`config.mk`:
```
export PLATFORM = ihp-sg13g2
export DESIGN_NAME = mem_port_arbiter
export DESIGN_NICKNAME = d
export VERILOG_FILES = /design/src/rtl/mem_port_arbiter.sv
export SDC_FILE = /design/constraint.sdc
export NUM_CORES = 1
export LEC_CHECK = 0
export ABC_CLOCK_PERIOD_IN_PS = 1400
export BUFFER_PORTS_ARGS = -buffer_cell sg13g2_buf_4
export CORE_MARGIN = 18
export CORE_UTILIZATION = 45
export DETAILED_ROUTE_END_ITERATION = 8
export HOLD_SLACK_MARGIN = 0.15
export PLACE_DENSITY = 0.89
export SYNTH_ARGS = -nofsm -noshare
export SYNTH_HDL_FRONTEND = slang
export SYNTH_SLANG_ARGS = --single-unit
```
`constraint.sdc`:
```
create_clock -name clock -period 1.4 [get_ports clock]
set_input_delay 0.14 -clock clock [delete_from_list [all_inputs] [get_ports clock]]
set_output_delay 0.14 -clock clock [all_outputs]
set_load 0.1 [all_outputs]
```
`src/rtl/mem_port_arbiter.sv`:
```
// Shared memory-port arbiter: store > load > fetch into a registered request slot, with an
// in-order owner FIFO that routes read data back. Optional fetch starvation guard: MEM_ARB_STARVE_GUARD_EN.
module mem_port_arbiter #(
    parameter int ADDR_W          = 32,
    parameter int DATA_W          = 64,
    parameter int MAX_OUTSTANDING = 4,
    parameter int STARVE_LIMIT    = 8
) (
    input  logic              clock,
    input  logic              reset,
    input  logic              st_req_valid,
    input  logic [ADDR_W-1:0] st_req_addr,
    input  logic [DATA_W-1:0] st_req_data,
    output logic              st_req_ready,
    input  logic              lb_req_valid,
    input  logic [ADDR_W-1:0] lb_req_addr,
    output logic              lb_req_ready,
    output logic              lb_rsp_valid,
    output logic [DATA_W-1:0] lb_rsp_data,
    input  logic              if_req_valid,
    input  logic [ADDR_W-1:0] if_req_addr,
    output logic              if_req_ready,
    output logic              if_rsp_valid,
    output logic [DATA_W-1:0] if_rsp_data,
    input  logic              if_flush,
    output logic              mem_req_valid,
    output logic              mem_req_we,
    output logic [ADDR_W-1:0] mem_req_addr,
    output logic [DATA_W-1:0] mem_req_wdata,
    input  logic              mem_req_ready,
    input  logic              mem_rsp_valid,
    input  logic [DATA_W-1:0] mem_rsp_data,
    output logic              if_mem_hazard,
    output logic              rsp_err
);
    localparam int PTR_W = $clog2(MAX_OUTSTANDING);
    localparam int CNT_W = PTR_W + 1;

    logic             slot_free, fifo_full, fifo_empty, read_ok;
    logic             st_win, lb_win, if_win, read_win, rsp_pop;
    logic [PTR_W-1:0] wr_ptr, rd_ptr;
    logic [CNT_W-1:0] fifo_cnt;
    logic             owner_q  [MAX_OUTSTANDING];
    logic             squash_q [MAX_OUTSTANDING];

`ifdef MEM_ARB_STARVE_GUARD_EN
    localparam int SC_W = $clog2(STARVE_LIMIT + 1);
    logic [SC_W-1:0] starve_cnt;
    logic            force_if;
    assign force_if = (starve_cnt == SC_W'(STARVE_LIMIT));
`endif

    // Fullness uses the pre-pop count so a same-cycle response never frees a slot.
    always_comb begin
        st_win     = 1'b0;
        lb_win     = 1'b0;
        if_win     = 1'b0;
        slot_free  = reset & (~mem_req_valid | mem_req_ready);
        fifo_full  = (fifo_cnt == CNT_W'(MAX_OUTSTANDING));
        fifo_empty = (fifo_cnt == '0);
        read_ok    = slot_free & ~fifo_full;
`ifdef MEM_ARB_STARVE_GUARD_EN
        if (force_if && if_req_valid && read_ok)
            if_win = 1'b1;
        else
`endif
        if (st_req_valid && slot_free)
            st_win = 1'b1;
        else if (lb_req_valid && read_ok)
            lb_win = 1'b1;
        else if (if_req_valid && read_ok)
            if_win = 1'b1;
        read_win = lb_win | if_win;
        rsp_pop  = reset & mem_rsp_valid & ~fifo_empty;
    end

    assign st_req_ready  = st_win;
    assign lb_req_ready  = lb_win;
    assign if_req_ready  = if_win;
    assign if_mem_hazard = reset & if_req_valid & ~if_win;

    assign lb_rsp_valid = rsp_pop & ~owner_q[rd_ptr];
    assign if_rsp_valid = rsp_pop & owner_q[rd_ptr] & ~squash_q[rd_ptr];
    assign lb_rsp_data  = lb_rsp_valid ? mem_rsp_data : '0;
    assign if_rsp_data  = if_rsp_valid ? mem_rsp_data : '0;

    always_ff @(posedge clock or negedge reset) begin
        if (!reset) begin
            mem_req_valid <= 1'b0;
            mem_req_we    <= 1'b0;
            mem_req_addr  <= '0;
            mem_req_wdata <= '0;
        end else if (slot_free) begin
            mem_req_valid <= st_win | read_win;
            if (st_win) begin
                mem_req_we    <= 1'b1;
                mem_req_addr  <= st_req_addr;
                mem_req_wdata <= st_req_data;
            end else if (lb_win) begin
                mem_req_we    <= 1'b0;
                mem_req_addr  <= lb_req_addr;
                mem_req_wdata <= '0;
            end else if (if_win) begin
                mem_req_we    <= 1'b0;
                mem_req_addr  <= if_req_addr;
                mem_req_wdata <= '0;
            end
        end
    end

    // A flush marks every fetch entry, and the entry pushed this cycle inherits if_flush.
    always_ff @(posedge clock or negedge reset) begin
        if (!reset) begin
            wr_ptr   <= '0;
            rd_ptr   <= '0;
            fifo_cnt <= '0;
            for (int i = 0; i < MAX_OUTSTANDING; i++) begin
                owner_q[i]  <= 1'b0;
                squash_q[i] <= 1'b0;
            end
        end else begin
            for (int i = 0; i < MAX_OUTSTANDING; i++) begin
                if (if_flush && owner_q[i])
                    squash_q[i] <= 1'b1;
            end
            if (read_win) begin
                owner_q[wr_ptr]  <= if_win;
                squash_q[wr_ptr] <= if_win & if_flush;
                wr_ptr           <= wr_ptr + PTR_W'(1);
            end
            if (rsp_pop)
                rd_ptr <= rd_ptr + PTR_W'(1);
            if (read_win && !rsp_pop)
                fifo_cnt <= fifo_cnt + CNT_W'(1);
            else if (!read_win && rsp_pop)
                fifo_cnt <= fifo_cnt - CNT_W'(1);
        end
    end

    always_ff @(posedge clock or negedge reset) begin
        if (!reset)
            rsp_err <= 1'b0;
        else if (mem_rsp_valid && fifo_empty)
            rsp_err <= 1'b1;
    end

`ifdef MEM_ARB_STARVE_GUARD_EN
    always_ff @(posedge clock or negedge reset) begin
        if (!reset)
            starve_cnt <= '0;
        else if (if_win)
            starve_cnt <= '0;
        else if (if_req_valid && slot_free && !force_if)
            starve_cnt <= starve_cnt + SC_W'(1);
    end
`endif
endmodule

```
==> impl_metrics.yaml, run 1 <==
status:
  status: "stopped before the end"
  flow.stopped_at: "global routing (5_1_grt)"
  first-error: "[ERROR DPL-0033] detailed placement checks failed during check placement."
cts:
  ctsRootBufferMaster: "buf_8"
  clockBufferDepth: 3
  htreeDepth: 5
  cts_made_buffers: 49
  cts_num_sinks: 114
die:
  io_pins: 465
  num_rows: 42
  die_h_um: 197.5
  start_util: 0.4598
  die_x_um: 197.5
yosys:
  synth_area_per_cell_um2: 16.53
  synth_cells: 710
  syn_area_um2: 11740
  synth-seq-area-share: 0.4758
  yosys_warnings: 1
  ys_seq_elements: 114
  syn_nets: 942
  yosysUniqueCellTypes: 32
place:
  io_buffers: 464
  post-dp-hpwl_um: 35740
  place_ws_ns: 0.02800
  gp_congestion: 0.6472
grt:
  grt_start_max_net_pins: 17
  antenna_found_initial: 0
sta:
  worstEpCategory: "primary output"
  worst_endpoint: "if_rsp_data[44]"
metrics by stage:
| step | util | area [um2] | TNS, ns | instances |
|---|---|---|---|---|
| global placement | 0.7260 | 18530 | 0 | 1219 |
| CTS | 0.9600 | 24510 | -19.78 | 1458 |
| floorplan | - | 11780 | -0.08410 | 710 |
| detailed placement | 0.7260 | 18530 | 0 | 1219 |
synth_stat cells (all sizes together):
cell type    n  share of area
and2       197           0.15
dfrbpq     114           0.48
a21o        72          0.078
buf         62          0.077
inv         41          0.019
o21ai       38          0.029
nor2        36          0.023
nand3       35          0.027
a221oi      34          0.042
nand2b      34          0.026
nand2        8         0.0056
a21oi        6         0.0051
and3         5         0.0054
nor3         5         0.0045
mux2         4         0.0062
xnor2        4         0.0049
nand4        3         0.0028
nor2b        3         0.0023
or2          3         0.0023
and4         2         0.0025
mux4         2         0.0065
a22oi        1        0.00092
xor2         1         0.0012
kinds of logic after synthesis:
family	share of synthesized area
xor gates and xnor gates	0.006183
and+or+nand+nor	0.2535
buffers and inverters	0.09646
AOI/OAI and AO/OA	0.1554
muxes	0.01268
DFF	0.4758
what timing repair did:
| item | CTS |
|---|---|
| setup buffers | 10 |
| hold buffers | 166 |
| setup endpoints to repair | 134 |
| hold endpoints to repair | 107 |
| pin swaps | 90 |
| gates resized for setup | 182 |
==> inputs of run 2 (changes only) <==
--- a/config.mk
+++ b/config.mk
@@ -8,10 +8,9 @@
 export ABC_CLOCK_PERIOD_IN_PS = 1400
 export BUFFER_PORTS_ARGS = -buffer_cell sg13g2_buf_4
 export CORE_MARGIN = 18
-export CORE_UTILIZATION = 45
+export CORE_UTILIZATION = 40
 export DETAILED_ROUTE_END_ITERATION = 8
-export HOLD_SLACK_MARGIN = 0.15
-export PLACE_DENSITY = 0.89
+export PLACE_DENSITY_LB_ADDON = 0.15
 export SYNTH_ARGS = -nofsm -noshare
 export SYNTH_HDL_FRONTEND = slang
 export SYNTH_SLANG_ARGS = --single-unit
==> impl_metrics.yaml, run 2 <==
cells_and_area:
  largest_reg_flops: 64
  final_common_cell: "buf_4"
  layout.cells.non_filler: 1415
  finalNetCount: 1635
  synthToLayoutAreaGrowth_pct: 106.7
  final_cell_mix: "buf_4 (334), buf_8 (172), and2_1 (150)"
  drive_gt1_frac: 0.4360
  largest_register: "mem_req_wdata"
  n_antenna_cell: 0
  largestRegisters: "mem_req_wdata (64), mem_req_addr (32)"
cts:
  clkTransAtPathRegs_ns: 0.02
  cts_tree: "done"
  clockBufferDepth: 3
  htreeDepth: 5
  cts_made_buffers: 49
  clk_latency_ns: 0.36
  ctsRootBufferMaster: "buf_8"
  cts_num_sinks: 114
power:
  switching_share: 0.3302
  power_density_nw_per_um2: 674.8
  pwr-share-seq: 0.333
  p_total_mw: 16.37
  p_clk_frac: 0.291
  p_switching_mw: 5.405
  p_leak_nw: 685.4
  p_comb_frac: 0.376
  ir_worst_vdd_uv: 17500
  p_int_mw: 10.97
detailed_routing:
  wl_metal2_um: 28400
  drcViolationCount: 0
  routedWlPerCell_um: 37.52
  ant_nets: 0
  wirelength_um: 53090
  wl_metal3_um: 20260
  metal4_length_um: 4378
  drt_iter0_drc: 698
  via_count: 8413
  firstDrtPassIters: 5
  routed_via_density: 5.946
  highest_layer: "Metal5"
yosys:
  yosysUniqueCellTypes: 32
  ys_seq_elements: 114
  yosys_warnings: 1
  synthTopCellsByCount: "and2_1 (197), dfrbpq_1 (114), a21o_1 (72)"
  synth_area_per_cell_um2: 16.53
  synth_top_cell_area_share: 0.4758
  synthTopCellsByArea: "dfrbpq_1 (48%), and2_1 (15%), a21o_1 (7.8%), a221oi_1 (4.2%), o21ai_1 (2.9%)"
  synth-seq-area-share: 0.4758
  syn_nets: 942
  syn_area_um2: 11740
  ys.flop_type: "dfrbpq_1"
  yosysTopAreaCell: "dfrbpq_1"
  synth_cells: 710
  yosysMostFrequentCell: "and2_1"
status:
  status: "finished, violations left"
  violations: "max-fanout violations, negative setup slack"
critical_path:
  critPathMaxStageDelay_ns: 0.24
  cp_max_fo: 8
  crit_top_cell: "buf_8"
  r2r_setup_slack_ns: 0.20
  startpoint_type: "flop"
  critical_path_arrival_ns: 1.47
  end_kind: "output pin"
  crit_required_ns: 1.26
  criticalPathCategory: "flop to output pin"
  slowest_stage: "mux4_1"
  worstPathCellList: "mux4_1 > inv_2 > nor3_2 > buf_8 > buf_8 > and2_1 > buf_8"
worst_hold_path:
  worstHoldPathType: "primary input to flop"
die:
  die_x_um: 207.3
  taps: 0
  num_rows: 45
  start_util: 0.4038
  dieArea_um2: 42970
  core_area_um2: 29070
  die_h_um: 207.3
  io_pins: 465
sta:
  rsz0062_at_grt: "true"
  fin_crit_ns: 1.611
  slew_headroom: 0.9080
  fin_skew_ns: 0.006669
  setup_viol: 130
  drv_fanout: 1
  fin_ws_ns: -0.2109
  tightest_slew_ns: 0.2308
  finalHoldViolCount: 0
  fin_crit_sh: 1.151
  fmax_mhz: 620.8
  maxSlewViolCount: 0
grt:
  grt-ovfl-total: 0
  antenna_found_initial: 0
  grt_pass1_vias: 8334
  grt_first_pass_wirelength_um: 71120
  grt_start_max_net_pins: 17
  grt_usage: 0.1526
place:
  post-dp-hpwl_um: 35390
  place_ws_ns: 0.06013
  io_buffers: 464
  dpl.cell_count: 1225
  gp_congestion: 0.6122
job:
  cap_violations: 0
-- run 2: cell counts after synthesis --
No cell type changed its count.
-- run 2: logic make-up after synthesis --
group | Yosys count | share of synthesized area
AOI/OAI and AO/OA | 151 | 0.1554
xor gates and xnor gates | 5 | 0.006183
buffers and inverters | 103 | 0.09646
DFF | 114 | 0.4758
and+or+nand+nor | 331 | 0.2535
muxes | 6 | 0.01268
-- run 2: worst paths after layout --
kind / from / end / depth (start not counted)
max: rd_ptr[1] / if_rsp_data[15] / 7
min: st_req_data[38] / mem_req_wdata[38] / 3
max reg2reg: mem_req_valid / mem_req_addr[20] / 5
min reg2reg: rsp_err / rsp_err / 1
max in group asynchronous: reset / mem_req_wdata[18] / 4
min in group asynchronous: reset / squash_q[2] / 2
-- run 2: what timing repair did --
action                                  4_1_cts  5_1_grt
pin swaps                                    96       32
endpoints found under the setup margin      134      134
endpoints found under the hold margin       100        0
cloned                                        0        0
gates resized for setup                     200       54
setup buffers                                13        3
hold buffers                                111        0
-- run 2: cell type report --
cell class | instances | area, um2
multi-input combinational | 493 | 5120
timing repair buffer | 704 | 11740
sequential | 114 | 5594
clock inverter | 14 | 76.20
clock buffer | 49 | 1504
inverter | 41 | 228.6
fill | 900 | 4805
-- run 2: power by group through the flow --
stage / registers [mW] / clock network, mW / logic (mW)
after floorplan: 6.91 / 0 / 2.01
after global placement: 5.43 / 0 / 5.08
after detailed placement: 5.45 / 0 / 5.10
after CTS: 5.43 / 4.76 / 5.88
after global routing: 5.50 / 4.98 / 6.33
final: 5.45 / 4.77 / 6.15
-- run 2: per-stage QoR --
step	utilization	hold WS, ns	TNS, ns	area, um2
after CTS	0.8184	0.0009814	-20.40	23790
after detailed placement	0.6368	0.2811	0	18510
after floorplan	-	0.2370	-0.08410	11780
after global routing	0.8347	0.01907	-29.63	24260
final	0.8347	0.02997	-20.56	24260
after global placement	0.6368	0.2813	0	18510
-- run 2: worst max-delay path: cells and delay by family, from the launching register on --
kind	cells	cell delay (ns)
buffers and inverters	4	0.39
AND/OR/NAND/NOR	2	0.27
flip-flops	1	0.20
multiplexers	1	0.24
-- run 2: layer usage --
metal | track usage | vias up
Metal1 | - | 3856
Metal2 | 0.4093 | 4070
Metal3 | 0.2090 | 478
Metal4 | 0.01629 | 9
Metal5 | 0 | -
Note: power is estimated with default switching activity, not from simulation.
